===== src/rtl/ram_stream_seq.sv =====
// Flow-controlled front end for a single-port, async-read RAM: a fill stream is written to
// consecutive addresses from 0 and the same region can be read back as an output stream.
module ram_stream_seq #(
    parameter int DATA_W = 8,
    parameter int ADDR_W = 10,
    parameter int DEPTH  = 1024
) (
    input  logic              Clk,
    input  logic              Rst,
    input  logic              start_wr_i,
    input  logic              start_rd_i,
    input  logic [ADDR_W:0]   len_i,
    input  logic [DATA_W-1:0] in_data_i,
    input  logic              in_valid_i,
    output logic              in_ready_o,
    output logic [DATA_W-1:0] out_data_o,
    output logic              out_valid_o,
    input  logic              out_ready_i,
    output logic              busy_o,
    output logic              done_o,
    output logic [ADDR_W-1:0] ram_addr_o,
    output logic [DATA_W-1:0] ram_data_o,
    output logic              ram_wen_o,
    input  logic [DATA_W-1:0] ram_data_i
);

    // state      | meaning
    // S_IDLE     | waiting for a start request
    // S_WR_WAIT  | fill: ready for the next byte
    // S_WR_PULSE | fill: write enable high for exactly one cycle
    // S_WR_GAP   | fill: address/data held, pointer advances
    // S_RD_ADDR  | dump: present pointer on the RAM address
    // S_RD_CAP   | dump: capture the RAM read data
    // S_RD_OUT   | dump: hold the word until the consumer takes it
    // S_DONE     | one-cycle completion pulse
    typedef enum logic [2:0] {
        S_IDLE, S_WR_WAIT, S_WR_PULSE, S_WR_GAP, S_RD_ADDR, S_RD_CAP, S_RD_OUT, S_DONE
    } state_t;

    localparam logic [ADDR_W:0] DEPTH_C = (ADDR_W+1)'(DEPTH);

    state_t            state, state_d;
    logic [ADDR_W:0]   ptr, ptr_d, cnt, cnt_d, ptr_inc, len_clamp;
    logic [ADDR_W-1:0] addr_d;
    logic [DATA_W-1:0] data_d, odata_d;
    logic              wen_d, ovalid_d;

    assign ptr_inc   = ptr + {{ADDR_W{1'b0}}, 1'b1};
    assign len_clamp = (len_i > DEPTH_C) ? DEPTH_C : len_i;

    assign in_ready_o = (state == S_WR_WAIT);
    assign busy_o     = (state != S_IDLE);
    assign done_o     = (state == S_DONE);

    always_comb begin
        state_d  = state;
        ptr_d    = ptr;
        cnt_d    = cnt;
        addr_d   = ram_addr_o;
        data_d   = ram_data_o;
        wen_d    = 1'b0;
        odata_d  = out_data_o;
        ovalid_d = out_valid_o;
        case (state)
            S_IDLE: begin
                if (start_wr_i || start_rd_i) begin
                    cnt_d = len_clamp;
                    ptr_d = '0;
                    // A zero-length request completes without touching RAM or streams.
                    if (len_i == '0)
                        state_d = S_DONE;
                    else if (start_wr_i)
                        state_d = S_WR_WAIT;
                    else
                        state_d = S_RD_ADDR;
                end
            end
            S_WR_WAIT: begin
                if (in_valid_i) begin
                    addr_d  = ptr[ADDR_W-1:0];
                    data_d  = in_data_i;
                    wen_d   = 1'b1;
                    state_d = S_WR_PULSE;
                end
            end
            S_WR_PULSE: state_d = S_WR_GAP;
            S_WR_GAP: begin
                ptr_d   = ptr_inc;
                state_d = (ptr_inc == cnt) ? S_DONE : S_WR_WAIT;
            end
            S_RD_ADDR: begin
                addr_d  = ptr[ADDR_W-1:0];
                state_d = S_RD_CAP;
            end
            S_RD_CAP: begin
                odata_d  = ram_data_i;
                ovalid_d = 1'b1;
                state_d  = S_RD_OUT;
            end
            S_RD_OUT: begin
                if (out_ready_i) begin
                    ovalid_d = 1'b0;
                    ptr_d    = ptr_inc;
                    state_d  = (ptr_inc == cnt) ? S_DONE : S_RD_ADDR;
                end
            end
            S_DONE:  state_d = S_IDLE;
            default: state_d = S_IDLE;
        endcase
    end

    always_ff @(posedge Clk) begin
        if (Rst) begin
            state       <= S_IDLE;
            ptr         <= '0;
            cnt         <= '0;
            ram_addr_o  <= '0;
            ram_data_o  <= '0;
            ram_wen_o   <= 1'b0;
            out_data_o  <= '0;
            out_valid_o <= 1'b0;
        end else begin
            state       <= state_d;
            ptr         <= ptr_d;
            cnt         <= cnt_d;
            ram_addr_o  <= addr_d;
            ram_data_o  <= data_d;
            ram_wen_o   <= wen_d;
            out_data_o  <= odata_d;
            out_valid_o <= ovalid_d;
        end
    end

endmodule


===== config.mk =====
export PLATFORM = asap7
export DESIGN_NAME = ram_stream_seq
export DESIGN_NICKNAME = d
export VERILOG_FILES = /design/src/rtl/ram_stream_seq.sv
export SDC_FILE = /design/constraint.sdc
export NUM_CORES = 1
export LEC_CHECK = 0
export ABC_AREA = 1
export BUFFER_PORTS_ARGS = -buffer_cell BUFx2_ASAP7_75t_R
export CAP_MARGIN = 25
export CORE_ASPECT_RATIO = 0.7
export CORE_MARGIN = 0.5
export CORE_UTILIZATION = 50
export CORNER = TC
export CTS_CLUSTER_SIZE = 16
export DETAILED_ROUTE_END_ITERATION = 10
export GPL_TIMING_DRIVEN = 0
export PLACE_DENSITY = 0.74
export SETUP_SLACK_MARGIN = 2.0
export SLEW_MARGIN = 20
export SYNTH_ARGS = -nofsm -noshare
export SYNTH_HDL_FRONTEND = slang
export SYNTH_SLANG_ARGS = --single-unit
export TNS_END_PERCENT = 50

===== constraint.sdc =====
# times in ps, capacitances in fF
create_clock -name Clk -period 380 [get_ports Clk]
set_input_delay 57 -clock Clk [delete_from_list [all_inputs] [get_ports Clk]]
set_output_delay 57 -clock Clk [all_outputs]
set_load 10 [all_outputs]

===== asap7_excerpts/config.mk =====
# Some lines of asap7/config.mk
# The design's config.mk overrides what is set with ?=.
export DONT_USE_CELLS          = *x1p*_ASAP7* *xp*_ASAP7*
export DONT_USE_CELLS          += SDF* ICG*
export MIN_ROUTING_LAYER       ?= M2
export MIN_CLK_ROUTING_LAYER   ?= M4
export MAX_ROUTING_LAYER       ?= M7

===== asap7_excerpts/tech.lef =====
# Some lines of asap7/lef/asap7_tech_1x_201209.lef
LAYER M1
  TYPE ROUTING ;
  DIRECTION VERTICAL ;
  PITCH 0.036 ;
  WIDTH 0.018 ;
END M1
LAYER M2
  TYPE ROUTING ;
  DIRECTION HORIZONTAL ;
  WIDTH 0.018 ;
  PITCH 0.045 0.036 ;
END M2
LAYER M3
  TYPE ROUTING ;
  DIRECTION VERTICAL ;
  PITCH 0.036 ;
  WIDTH 0.018 ;
END M3
LAYER M4
  TYPE ROUTING ;
  DIRECTION HORIZONTAL ;
  PITCH 0.048 ;
  WIDTH 0.024 ;
END M4
LAYER M5
  TYPE ROUTING ;
  DIRECTION VERTICAL ;
  PITCH 0.048 ;
  WIDTH 0.024 ;
END M5
LAYER M6
  TYPE ROUTING ;
  DIRECTION HORIZONTAL ;
  PITCH 0.064 ;
  WIDTH 0.032 ;
END M6
LAYER M7
  TYPE ROUTING ;
  DIRECTION VERTICAL ;
  PITCH 0.064 ;
  WIDTH 0.032 ;
  TYPE ROUTING ;
  DIRECTION VERTICAL ;
END M7
# Some lines of asap7/lef/asap7sc7p5t_28_R_1x_220121a.lef
SITE asap7sc7p5t
  CLASS CORE ;
  SIZE 0.054 BY 0.270 ;
END asap7sc7p5t

===== asap7_excerpts/setRC.tcl =====
# Some lines of asap7/setRC.tcl
# Resistance in kohm and capacitance in fF, per um of wire. Final timing uses extracted values instead.
set_layer_rc -layer M2 -resistance 4.62311E-02 -capacitance 1.84542E-01
set_layer_rc -layer M3 -resistance 3.63251E-02 -capacitance 1.53955E-01
set_layer_rc -layer M4 -resistance 2.03083E-02 -capacitance 1.89434E-01
set_layer_rc -layer M5 -resistance 1.93005E-02 -capacitance 1.71593E-01
set_layer_rc -layer M6 -resistance 1.18619E-02 -capacitance 1.76146E-01
set_layer_rc -layer M7 -resistance 1.25311E-02 -capacitance 1.47030E-01
set_wire_rc -signal -resistance 3.23151E-02 -capacitance 1.73323E-01
set_wire_rc -clock -resistance 5.13971E-02 -capacitance 1.44549E-01

===== asap7_excerpts/cells.lib =====
/* Excerpt of the cell library that the flow read, with its values unchanged. It holds, for a
   selection of cell families, the type with the most total area after synthesis (run 1). Some cells
   of the worst setup path after synthesis (run 1) are included. Some of that path's arcs have their
   delay table, in full. Further tables are examples, with their first few index points only. Units
   and nominal conditions, the same in each file, are given once. Other cells, attributes and tables
   are omitted. */
/* asap7/lib/NLDM/asap7sc7p5t_INVBUF_RVT_TT_nldm_220122.lib.gz */
library (asap7sc7p5t_INVBUF_RVT_TT_nldm_211120) {
  delay_model : table_lookup;
  capacitive_load_unit (1,ff);
  leakage_power_unit : "1pW";
  time_unit : "1ps";
  voltage_unit : "1V";
  input_threshold_pct_fall : 50;
  input_threshold_pct_rise : 50;
  nom_temperature : 25;
  nom_voltage : 0.7;
  output_threshold_pct_fall : 50;
  output_threshold_pct_rise : 50;
  slew_lower_threshold_pct_fall : 10;
  slew_lower_threshold_pct_rise : 10;
  slew_upper_threshold_pct_fall : 90;
  slew_upper_threshold_pct_rise : 90;
  operating_conditions (PVT_0P7V_25C) {
    process : 1;
    temperature : 25;
    voltage : 0.7;
  }
  lu_table_template (delay_template_7x7_x1) {
    variable_1 : input_net_transition;
    variable_2 : total_output_net_capacitance;
  }
  cell (BUFx3_ASAP7_75t_R) {
    area : 0.08748;
    pin (Y) {
      direction : output;
      function : "A";
      timing () {
        related_pin : "A";
        timing_sense : positive_unate;
        timing_type : combinational;
        cell_rise (delay_template_7x7_x1) {
          index_1 ("5, 10, 20, 40, 80, 160, 320");
          index_2 ("1.44, 2.88, 5.76, 11.52, 23.04, 46.08, 92.16");
          values ( \
            "15.3359, 17.743, 21.9643, 29.8402, 45.2127, 75.7325, 136.685", \
            "17.108, 19.5031, 23.7218, 31.6066, 46.9681, 77.5072, 138.462", \
            "20.3993, 22.7706, 26.961, 34.7612, 50.1283, 80.6707, 141.619", \
            "25.6271, 28.069, 32.3295, 40.228, 55.5787, 85.9752, 146.954", \
            "32.6833, 35.2581, 39.5581, 47.4627, 62.842, 93.3083, 154.336", \
            "41.9449, 44.8229, 49.3642, 57.2867, 72.6131, 103.187, 164.469", \
            "53.6869, 56.99, 62.0785, 70.2437, 85.4655, 115.86, 176.886" \
          );
        }
      }
    }
    pin (A) {
      direction : input;
      capacitance : 0.62959;
      rise_capacitance : 0.62959;
      fall_capacitance : 0.629566;
    }
  }
  cell (INVx1_ASAP7_75t_R) {
    area : 0.04374;
    leakage_power () {
      value : 51.1588;
    }
    pin (Y) {
      direction : output;
      function : "!A";
      timing () {
        related_pin : "A";
        timing_sense : negative_unate;
        timing_type : combinational;
        cell_rise (delay_template_7x7_x1) {
          index_1 ("5, 10, 20, 40, 80, 160, 320");
          index_2 ("0.72, 1.44, 2.88, 5.76, 11.52, 23.04, 46.08");
          values ( \
            "6.90715, 9.84125, 15.5755, 26.9756, 49.6911, 95.0852, 185.841", \
            "8.69936, 11.6159, 17.3129, 28.738, 51.4415, 96.774, 187.526", \
            "11.5932, 15.2686, 21.1646, 32.4575, 55.0418, 100.506, 191.151", \
            "15.6899, 20.6986, 28.2361, 39.9619, 62.513, 107.798, 198.791", \
            "21.0838, 28.1233, 38.7407, 54.3196, 77.9532, 123.03, 213.516", \
            "28.5652, 38.3047, 53.061, 74.7708, 106.1, 154.007, 243.749", \
            "38.8422, 52.0426, 72.259, 102.852, 146.785, 210.057, 305.864" \
          );
        }
      }
    }
    pin (A) {
      direction : input;
      capacitance : 0.619928;
      rise_capacitance : 0.619928;
      fall_capacitance : 0.619647;
    }
  }
}
/* asap7/lib/NLDM/asap7sc7p5t_OA_RVT_TT_nldm_211120.lib.gz */
library (asap7sc7p5t_OA_RVT_TT_nldm_211120) {
  cell (OA211x2_ASAP7_75t_R) {
    area : 0.11664;
    leakage_power () {
      value : 158.446;
    }
    pin (Y) {
      direction : output;
      function : "(A1 * B * C) + (A2 * B * C)";
    }
    pin (A1) {
      direction : input;
      capacitance : 0.488092;
      rise_capacitance : 0.483123;
      fall_capacitance : 0.488092;
    }
    pin (A2) {
      direction : input;
      capacitance : 0.516908;
      rise_capacitance : 0.516651;
      fall_capacitance : 0.516908;
    }
    pin (B) {
      direction : input;
      capacitance : 0.393812;
      rise_capacitance : 0.393812;
      fall_capacitance : 0.387549;
    }
    pin (C) {
      direction : input;
      capacitance : 0.404454;
      rise_capacitance : 0.404454;
      fall_capacitance : 0.395856;
    }
  }
}
/* asap7/lib/NLDM/asap7sc7p5t_SEQ_RVT_TT_nldm_220123.lib */
library (asap7sc7p5t_SEQ_RVT_TT_nldm_220123) {
  lu_table_template (delay_template_7x7) {
    variable_1 : input_net_transition;
    variable_2 : total_output_net_capacitance;
  }
  power_lut_template (passive_power_template_7x1) {
    variable_1 : input_transition_time;
  }
  cell (DFFHQNx1_ASAP7_75t_R) {
    area : 0.2916;
    leakage_power () {
      value : 229.737;
    }
    pin (QN) {
      direction : output;
      function : "IQN";
      timing () {
        related_pin : "CLK";
        timing_sense : non_unate;
        timing_type : rising_edge;
        cell_fall (delay_template_7x7) {
          index_1 ("5, 10, 20, 40, 80, 160, 320");
          index_2 ("0.72, 1.44, 2.88, 5.76, 11.52, 23.04, 46.08");
          values ( \
            "45.3965, 50.6291, 58.9449, 71.3712, 92.0028, 130.155, 205.035", \
            "47.1353, 52.3665, 60.6831, 73.1098, 93.7363, 131.906, 206.78", \
            "50.4067, 55.6394, 63.9543, 76.3841, 97.0178, 135.181, 210.049", \
            "56.0443, 61.2689, 69.5821, 82.014, 102.663, 140.816, 215.688", \
            "63.7522, 69.0054, 77.3232, 89.7627, 110.403, 148.556, 223.446", \
            "74.2208, 79.4393, 87.7537, 100.194, 120.85, 159.017, 233.905", \
            "88.24, 93.4425, 101.744, 114.199, 134.848, 173.039, 247.907" \
          );
        }
      }
    }
    pin (CLK) {
      direction : input;
      capacitance : 0.474736;
      rise_capacitance : 0.474467;
      fall_capacitance : 0.474736;
      internal_power () {
        when : "(!D * !QN)";
        fall_power (passive_power_template_7x1) {
          index_1 ("5, 10");
          values ( \
            "0.573837, 0.570405" \
          );
        }
      }
    }
    pin (D) {
      direction : input;
      capacitance : 0.558822;
      rise_capacitance : 0.558822;
      fall_capacitance : 0.555706;
    }
    ff (IQN,IQNN) {
      clocked_on : "CLK";
      next_state : "!D";
    }
  }
}
/* asap7/lib/NLDM/asap7sc7p5t_SIMPLE_RVT_TT_nldm_211120.lib.gz */
library (asap7sc7p5t_SIMPLE_RVT_TT_nldm_211120) {
  power_lut_template (power_template_7x7_x1) {
    variable_1 : input_transition_time;
    variable_2 : total_output_net_capacitance;
  }
  cell (NAND2x1_ASAP7_75t_R) {
    area : 0.08748;
    leakage_power () {
      value : 91.2355;
    }
    pin (Y) {
      direction : output;
      function : "(!A) + (!B)";
      internal_power () {
        related_pin : "B";
        rise_power (power_template_7x7_x1) {
          index_1 ("5, 10, 20");
          index_2 ("0.72, 1.44, 2.88");
          values ( \
            "0.193895, 0.201608, 0.207855", \
            "0.186267, 0.19231, 0.1993", \
            "0.178721, 0.183319, 0.190284" \
          );
        }
      }
    }
    pin (A) {
      direction : input;
      capacitance : 0.990183;
      rise_capacitance : 0.990183;
      fall_capacitance : 0.953971;
    }
    pin (B) {
      direction : input;
      capacitance : 0.990331;
      rise_capacitance : 0.988843;
      fall_capacitance : 0.990331;
    }
  }
}

# Use of the excerpt's cells after synthesis (run 1)
[synth_cell_usage]
columns = ["cell", "count", "area_um2"]
rows = [
  ["DFFHQNx1", 53, 15.455],
  ["NAND2x1", 38, 3.324],
  ["INVx1", 68, 2.974],
  ["OA211x2", 21, 2.449],
  ["BUFx3", 3, 0.262],
  ["types not in the excerpt (23)", 169, 18.473],
  ["total", 352, 42.938],
]

# Cell delays on the worst setup path before layout (run 1)
# OpenSTA, ideal clock, no wires.
[synth_path_start]
kind = "reg-to-reg"
launch_clock_arrival_ps = 0.0
[synth_path_arcs]
columns = ["cell", "pins", "edge_in_out", "input_transition_ps", "fanout", "output_load_fF", "cell_delay_ps", "out_arrival_ps"]
rows = [
  ["DFFHQNx1", "CLK to QN", "rise to fall", 0.0, 6, 3.78, 61.1, 61.1],
  ["INVx1", "A to Y", "fall to rise", 40.6, 5, 3.47, 30.8, 91.9],
  ["AND3x1", "A to Y", "rise to rise", 38.6, 2, 10.99, 73.5, 165.4],
  ["NAND2x1", "B to Y", "rise to fall", 99.9, 9, 8.46, 56.3, 221.7],
  ["NAND2x1", "B to Y", "fall to rise", 72.1, 2, 1.16, 26.7, 248.4],
  ["BUFx3", "A to Y", "rise to rise", 29.1, 10, 9.89, 35.0, 283.5],
  ["NAND2x1", "B to Y", "rise to fall", 33.1, 1, 0.39, 10.3, 293.8],
  ["OA211x2", "B to Y", "fall to fall", 11.6, 1, 0.56, 34.9, 328.7],
]
[synth_capture]
t_arrival_ps = 328.7
t_required_ps = 373.2
slack_ps = 44.5

==> summary.md, run 1 <==
| Metric | Value |
|---|---|
| Die H | 8.75 um |
| Hold Crit Class | primary input to flip-flop |
| 1st-pass router iterations | 2 |
| Slowest-stage cell, CP | DFFHQNx1 |
| Crit path capture type | flip-flop |
| Num CTS Buffers | 5 |
| H-tree levels | 2 |
| Fin nets | 454 |
| Post-CTS sizing | 0 |
| FF-to-FF setup slack | 42 ps |
| Top Ports | 64 |
| Final setup fails | 0 |
| Synth cell types | 28 |
| Leakage power total | 0.0455 uW |
| ANT cells | 0 |
| Routability Congestion | 0.558 |
| Largest net degree at the start of global routing | 16 |
| Clock period minus worst slack | 338 ps |
| Relative slew slack | 67.5% |
| DP HPWL | 594 um |
| WS Path Type | flip-flop to flip-flop |
| TNS Setup | 0 ps |
| Ys flop type | DFFHQNx1 |
| Post-CTS Setup Bufs | 0 |
| Clock Path Buffers | 2 |
| Tcrit/Tclk final | 89.0% |
| Routed wl M3 | 294 um |
| Critical R2R Capture | state[1] |
| Worst ir drop on vdd | 9420 uV |
| Fmax | 2960 MHz |
| Synth Cell Area | 42.9 sq um |
| Max-Cap Viols | 0 |
| CP startpoint kind | flip-flop |
| Die W | 12.1 um |
| Core area | 83.3 sq um |
| Total gr overflow | 0 |
| Starting DRC count in detailed routing | 64 |
| Top sig layer | M5 |
| Yosys top cell area share | 36.0% |
| Area delta synth->final | 16.1% |
| CP Cell Sequence | NOR2x1 -> NAND3x2 -> NOR2x2 -> NAND2x1 -> AOI21x1 -> NOR2x2 -> NOR2x2 -> NAND3x2 -> NOR2x2 -> OAI21x1 -> AOI21x1 |
| Clock slew at reported path FFs | 29 ps |
| Worst r2r src | ptr[4] |
| Register area share after synthesis | 36.0% |
| Vias in the first global route | 2815 |
| Peak fanout along the critical path | 9 |
| Dpl cells | 470 |
| Synth warn | 1 |
| Worst skew pair latency | 60 ps |
| DRC viols | 0 |
| Cell taking the most area after synthesis | DFFHQNx1 |
| Commonest non-fill, non-tap cell in the layout | BUFx2 |
| WL M2 | 350 um |
| Hold_buf cts | 0 |
| Most frequent CP cell | NOR2x2 |
| Std-Cell Rows | 28 |
| Reg2Reg Depth | 11 |
| PortBufs | 62 |
| Initial Utilization | 51.6% |
| Vias per inst | 6.47 |
| First-pass GRT wire length | 1.23 mm |
| Synth Instances | 352 |
| CTS tree | built |
| Hold_sp | ram_data_i[7] |
| WP data arrival | 393 ps |
| Worst path max stage delay | 73 ps |
| WP data required | 435 ps |
| Skew final | 5.10 ps |
| Final Hold Viols | 0 |
| Yosys reg bits | 53 |
| Total Routing Usage GR | 8.88% |
| Power per cell area | 14700 mW/mm^2 |
| Syn Nets | 385 |
| RSZ-0062 raised after global routing | no |
| Wire per inst | 1.55 um |
| Share of cells above drive strength 1 | 41.0% |
| Top cells by area, synth | DFFHQNx1 36%, NAND2x1 7.7%, INVx1 6.9% |
| M4 Wirelength | 71 um |
| Most frequent cells in the layout | 76 x BUFx2, 68 x INVx1, 53 x DFFHQNx1 |
| Die area | 106 sq um |
| Share of flip-flops with an asynchronous set or reset | 0% |
| CP Buf/Inv Count | 0 |
| Final Non-Filler Cells | 478 |
| DR vias | 3092 |
| Status | completed |
| Hold EP | out_data_o[7] |
| Root buf cell | BUFx4 |
| TritonCTS Sinks | 53 |
| Slew Viols, Final | 0 |
| Final Util | 59.9% |
| CP top delay family | simple AND/OR/NAND/NOR gates |
| Slew of the pin with the lowest slew margin | 104 ps |
| Hold Path Depth | 2 |
| Syn_area_per_cell | 0.122 sq um |
| Final ANT Viol Nets | 0 |
| Detailed Route WL | 740 um |
[sequential cells by signal, indices dropped and copies added (netlist names)]
signal and flops:
ram_wen_o 1, out_data_o 8, cnt 11, ram_data_o 8, out_valid_o 1, state 3
ptr 11, ram_addr_o 10
[layer usage]
metal / track usage [%] / vias up
M1: - / 1270
M2: 23.9 / 1612
M3: 14.3 / 171
M4: 2.80 / 39
M5: 2.71 / 0
M6: 0 / 0
M7: 0 / -
[per-stage QoR]
stage | setup WS [ps] | total power [uW] | area (sq um) | hold slack [ps]
final | 41.8 | 735 | 49.9 | 17.2
after CTS | 42.5 | 737 | 49.9 | 17.5
after global routing | 27.9 | 757 | 49.9 | 15.6
after floorplan | 44.5 | 599 | 42.9 | 59.8
after global placement | 48.3 | 658 | 49.1 | 63.7
after detailed placement | 45.5 | 661 | 49.1 | 64.7
[power breakdown]
part	switching [uW]	internal (uW)	leakage (uW)
logic	254	138	0.0329
registers	20.4	240	0.0118
clock network	50.8	32.5	0.000878
total	325	410	0.0455
[worst max path at each step]
stage,slack [ps],start,cells after the start,end
CTS,42,ptr[4],11,state[1]
finish,42,ptr[4],11,state[1]
global route,28,ptr[4],11,state[1]
detailed placement,46,ptr[4],10,state[1]
floorplan,45,state[0],7,ram_addr_o[0]
global placement,48,ptr[4],10,state[1]
[cells by family after synthesis]
kind of cell | Yosys count | synth area share [%]
simple gates | 109 | 25.7
compound gates | 96 | 25.4
buf+inv | 88 | 10.7
flops | 53 | 36.0
xor+xnor | 5 | 1.87
fa+ha+maj | 1 | 0.306
[synth_stat cells, types with 3 or more instances]
master and n:
DFFHQNx1 53, AO22x1 8, INVx1 68, NOR2x1 18, NOR2x2 6, NAND2x1 38
OAI21x1 15, AO21x1 5, BUFx3 3, BUFx2 13, AO32x1 8, OR4x1 3
OA211x2 21, AND2x2 24, AND3x1 5, NOR3x1 3, XOR2x2 5, AOI21x1 16
NAND3x1 6, OA21x2 22
[layout make-up]
type | count | area, sq um
fill | 441 | 33.4
clock buffer | 7 | 0.700
timing repair buffer | 62 | 4.52
inverter | 70 | 3.09
multi-input combinational | 211 | 22.9
buffer | 18 | 1.50
clock inverter | 1 | 0.0729
sequential | 53 | 15.5
tap | 56 | 1.63
Note: power is estimated with default switching activity, not from simulation.
==> run 2: changes to the inputs <==
- MAX_ROUTING_LAYER: not set -> M5
==> summary.md, run 2 (synthesized netlist as in run 1, its figures left out) <==
| Metric | Value |
|---|---|
| Starting DRC count in detailed routing | 78 |
| Worst skew pair latency | 60 ps |
| Final setup fails | 0 |
| Post-CTS sizing | 0 |
| Fin nets | 454 |
| Most frequent CP cell | NOR2x2 |
| Final Hold Viols | 0 |
| Core area | 83.3 sq um |
| WS Path Type | flip-flop to flip-flop |
| Post-CTS Setup Bufs | 0 |
| RSZ-0062 raised after global routing | no |
| Clock Path Buffers | 2 |
| Slew Viols, Final | 0 |
| CTS tree | built |
| Die W | 12.1 um |
| DR vias | 3038 |
| Routability Congestion | 0.577 |
| Hold Crit Class | primary input to flip-flop |
| Detailed Route WL | 740 um |
| Total Routing Usage GR | 11.5% |
| 1st-pass router iterations | 3 |
| Clock period minus worst slack | 339 ps |
| Max-Cap Viols | 0 |
| Die H | 8.75 um |
| H-tree levels | 2 |
| Largest net degree at the start of global routing | 16 |
| Final ANT Viol Nets | 0 |
| Hold_sp | ram_data_i[7] |
| PortBufs | 62 |
| Share of cells above drive strength 1 | 41.0% |
| Clock slew at reported path FFs | 29 ps |
| Worst ir drop on vdd | 9430 uV |
| Hold_buf cts | 0 |
| Slowest-stage cell, CP | DFFHQNx1 |
| CP startpoint kind | flip-flop |
| Peak fanout along the critical path | 9 |
| ANT cells | 0 |
| Fmax | 2950 MHz |
| Commonest non-fill, non-tap cell in the layout | BUFx2 |
| Vias in the first global route | 2806 |
| Top Ports | 64 |
| Most frequent cells in the layout | 76 x BUFx2, 68 x INVx1, 53 x DFFHQNx1 |
| Final Non-Filler Cells | 478 |
| First-pass GRT wire length | 1.23 mm |
| TritonCTS Sinks | 53 |
| Status | completed |
| Crit path capture type | flip-flop |
| Relative slew slack | 67.4% |
| DRC viols | 0 |
| Num CTS Buffers | 5 |
| Tcrit/Tclk final | 89.2% |
| TNS Setup | 0 ps |
| Power per cell area | 14700 mW/mm^2 |
| Fillers | 441 |
| CP Launch Point | ptr[4] |
| Slew of the pin with the lowest slew margin | 104 ps |
| DP HPWL | 594 um |
| Wire per inst | 1.55 um |
| WP data arrival | 395 ps |
| Worst r2r src | ptr[4] |
| CP Cell Sequence | NOR2x1 -> NAND3x2 -> NOR2x2 -> NAND2x1 -> AOI21x1 -> NOR2x2 -> NOR2x2 -> NAND3x2 -> NOR2x2 -> OAI21x1 -> AOI21x1 |
| Dpl cells | 470 |
| Largest regs | cnt x11, ptr x11, ram_addr_o x10 |
| Total gr overflow | 0 |
| Skew final | 5.26 ps |
| Std-Cell Rows | 28 |
| Worst path max stage delay | 73 ps |
| Vias per inst | 6.36 |
| Area delta synth->final | 16.1% |
| Initial Utilization | 51.6% |
| Leakage power total | 0.0455 uW |
| WP data required | 436 ps |
| Die area | 106 sq um |
| Root buf cell | BUFx4 |
run 2: cell counts in the layout (fill, tap and decap cells not counted):
Identical to the previous run, type by type.
run 2: cell type report:
type                            count  area [sq um]  share of cell area [%]
Inverter                           70          3.09                    6.20
Timing Repair Buffer               62          4.52                    9.06
Clock buffer                        7         0.700                    1.40
Multi-Input combinational cell    211          22.9                    45.9
Sequential cell                    53          15.5                    31.0
Buffer                             18          1.50                    3.01
Tap cell                           56          1.63                    3.27
Clock inverter                      1        0.0729                   0.146
run 2: worst paths after layout:
kind,to,slack [ps],cells past startpoint
worst min register to register,cnt[3],64,1
worst min-delay path,out_data_o[7],17,2
worst max register to register,state[1],41,11
worst max-delay path,state[1],41,11
run 2: metrics by stage:
step	power, uW	hold slack (ps)	util (%)	instance area [sq um]	worst slack (ps)
after global routing	757	15.1	59.9	49.9	28.0
after floorplan	599	59.8	-	42.9	44.5
after global placement	658	63.7	58.9	49.1	48.2
after CTS	737	17.5	59.9	49.9	42.3
final	735	17.2	59.9	49.9	40.9
after detailed placement	661	64.7	58.9	49.1	45.4
run 2: per-layer routing:
metal  global-route usage, %  up-vias  wire (um)  part of all wire, %
M7                         -        -          0                    0
M6                         -        0          0                    0
M5                      2.79        0         27                  3.6
M4                      3.07       38         66                  8.9
M3                      14.1      148        290                   39
M2                      24.1     1582        356                   48
M1                         -     1270          -                    -
run 2: worst max-delay path: cells and delay by family, from the launching register on:
kind / cells / cell delay, ps
simple gates: 8 / 215
compound gates: 3 / 43
flops: 1 / 73
run 2: power by group:
part	internal, uW	switching (uW)
logic	138	254
registers	240	20.4
clock network	32.5	51.3
==> run 3: changes to the inputs <==
==> constraint.sdc (replaced) <==
# times in ps, capacitances in fF
create_clock -name Clk -period 380 [get_ports Clk]
set_input_delay 0 -clock Clk [delete_from_list [all_inputs] [get_ports Clk]]
set_output_delay 0 -clock Clk [all_outputs]
set_load 10 [all_outputs]
==> summary.md, run 3 (synthesized netlist as in run 1, its figures left out) <==
| Metric | Value |
|---|---|
| WP data required | 438 ps |
| Power per cell area | 13800 mW/mm^2 |
| Hold Crit Class | primary input to flip-flop |
| Wire per inst | 1.49 um |
| Peak fanout along the critical path | 9 |
| Core area | 83.3 sq um |
| Status | completed |
| Routability Congestion | 0.577 |
| Commonest non-fill, non-tap cell in the layout | BUFx2 |
| Most frequent cells in the layout | 147 x BUFx2, 68 x INVx1, 53 x DFFHQNx1 |
| Worst path max stage delay | 73 ps |
| DRC viols | 0 |
| Final Util | 66.1% |
| Most frequent CP cell | NOR2x2 |
| Area delta synth->final | 28.2% |
| Std-Cell Rows | 28 |
| Final ANT Viol Nets | 0 |
| Skew final | 5.12 ps |
| Max-Cap Viols | 0 |
| TNS Setup | 0 ps |
| CP startpoint kind | flip-flop |
| 1st-pass router iterations | 4 |
| Final Hold Viols | 0 |
| Slowest-stage cell, CP | DFFHQNx1 |
| Slew of the pin with the lowest slew margin | 106 ps |
| Post-route cell area | 55.0 sq um |
| Final WS setup | 23.2 ps |
| RSZ-0062 raised after global routing | no |
| Starting DRC count in detailed routing | 58 |
| WS Path Type | flip-flop to flip-flop |
| CP Buf/Inv Count | 1 |
| Die W | 12.1 um |
| Die area | 106 sq um |
| Clock period minus worst slack | 357 ps |
| Leakage power total | 0.0509 uW |
| CTS tree | built |
| Fin nets | 525 |
| Initial Utilization | 51.6% |
| Vias in the first global route | 3159 |
| First-pass GRT wire length | 1.37 mm |
| Root buf cell | BUFx4 |
| Final setup fails | 0 |
| Num CTS Buffers | 5 |
| Largest regs | cnt x11, ptr x11, ram_addr_o x10 |
| WP data arrival | 414 ps |
| Slew Viols, Final | 0 |
| Post-CTS Setup Bufs | 0 |
| DP HPWL | 594 um |
| H-tree levels | 2 |
| Worst ir drop on vdd | 9580 uV |
| Dpl ws | 45.4 ps |
| Worst skew pair latency | 60 ps |
| Clock slew at reported path FFs | 29 ps |
| CP Cell Sequence | NOR2x1 -> NAND3x2 -> NOR2x2 -> NAND2x1 -> AOI21x1 -> NOR2x2 -> NOR2x2 -> NAND3x2 -> NOR2x2 -> OAI21x1 -> AOI21x1 -> BUFx2 |
| FF-to-FF setup slack | 23 ps |
| Total gr overflow | 0 |
| PortBufs | 62 |
| DR vias | 3341 |
| Clock Path Buffers | 2 |
| Share of cells above drive strength 1 | 49.5% |
| TritonCTS Sinks | 53 |
| Relative slew slack | 66.9% |
| Fmax | 2800 MHz |
| Die H | 8.75 um |
| Detailed Route WL | 820 um |
| Largest net degree at the start of global routing | 16 |
| Vias per inst | 6.09 |
| Top Ports | 64 |
| CP top delay family | simple AND/OR/NAND/NOR gates |
| Total Routing Usage GR | 12.8% |
| Tcrit/Tclk final | 93.9% |
| Placed inst area | 49.1 sq um |
| Crit path capture type | flip-flop |
| ANT cells | 0 |
## run 3: cell count changes in the layout (fill, tap and decap cells not counted)
| cell | before | now |
|---|---|---|
| BUFx2 | 76 | 147 |
## run 3: worst reg2reg max path, delay by kind of cell (launching register included)
family,cells,stage delay [ps]
compound gates,3,44
buf+inv,1,21
flops,1,73
simple gates,8,219
## run 3: where the power goes
group          leakage [uW]  internal [uW]  switching, uW
clock              0.000878           32.5           51.3
combinational        0.0383            153            260
sequential           0.0118            240           20.3
## run 3: through the flow
step / power [uW] / hold WS [ps] / instances
floorplan: 599 / 10.8 / 352
global placement: 658 / 26.3 / 470
detailed placement: 661 / 27.0 / 470
CTS: 757 / 2.84 / 549
global route: 779 / 1.38 / 549
finish: 758 / 3.15 / 549
## run 3: area by class of cell
| cell class | instances | area (sq um) |
|---|---|---|
| multi-input cells | 211 | 22.9 |
| plain buffers | 18 | 1.50 |
| repair buffers | 133 | 9.70 |
| clock inverters | 1 | 0.0729 |
| well taps | 56 | 1.63 |
| inverters | 70 | 3.09 |
| flip-flops and latches | 53 | 15.5 |
| clock buffers | 7 | 0.700 |
| fillers | 426 | 28.2 |
## run 3: path summary, 6_finish.rpt
| check | startpoint | endpoint | cells after the start |
|---|---|---|---|
| min | in_data_i[6] | ram_data_o[6] | 4 |
| max | ptr[4] | state[1] | 12 |
| max reg2reg | ptr[4] | state[1] | 12 |
| min reg2reg | ram_addr_o[3] | ram_addr_o[3] | 2 |
## run 3: per-layer routing
layer	GRT usage, %	wire length (um)
M5	2.63	27
M3	17.5	349
M6	-	0
M4	3.03	70
M7	-	0
M2	25.2	372
## run 3: what timing repair did
| action | 4_1_cts | 5_1_grt |
|---|---|---|
| hold buffers | 71 | 0 |
| setup endpoints to repair | 0 | 0 |
| gates resized for setup | 0 | 0 |
| hold endpoints to repair | 31 | 0 |
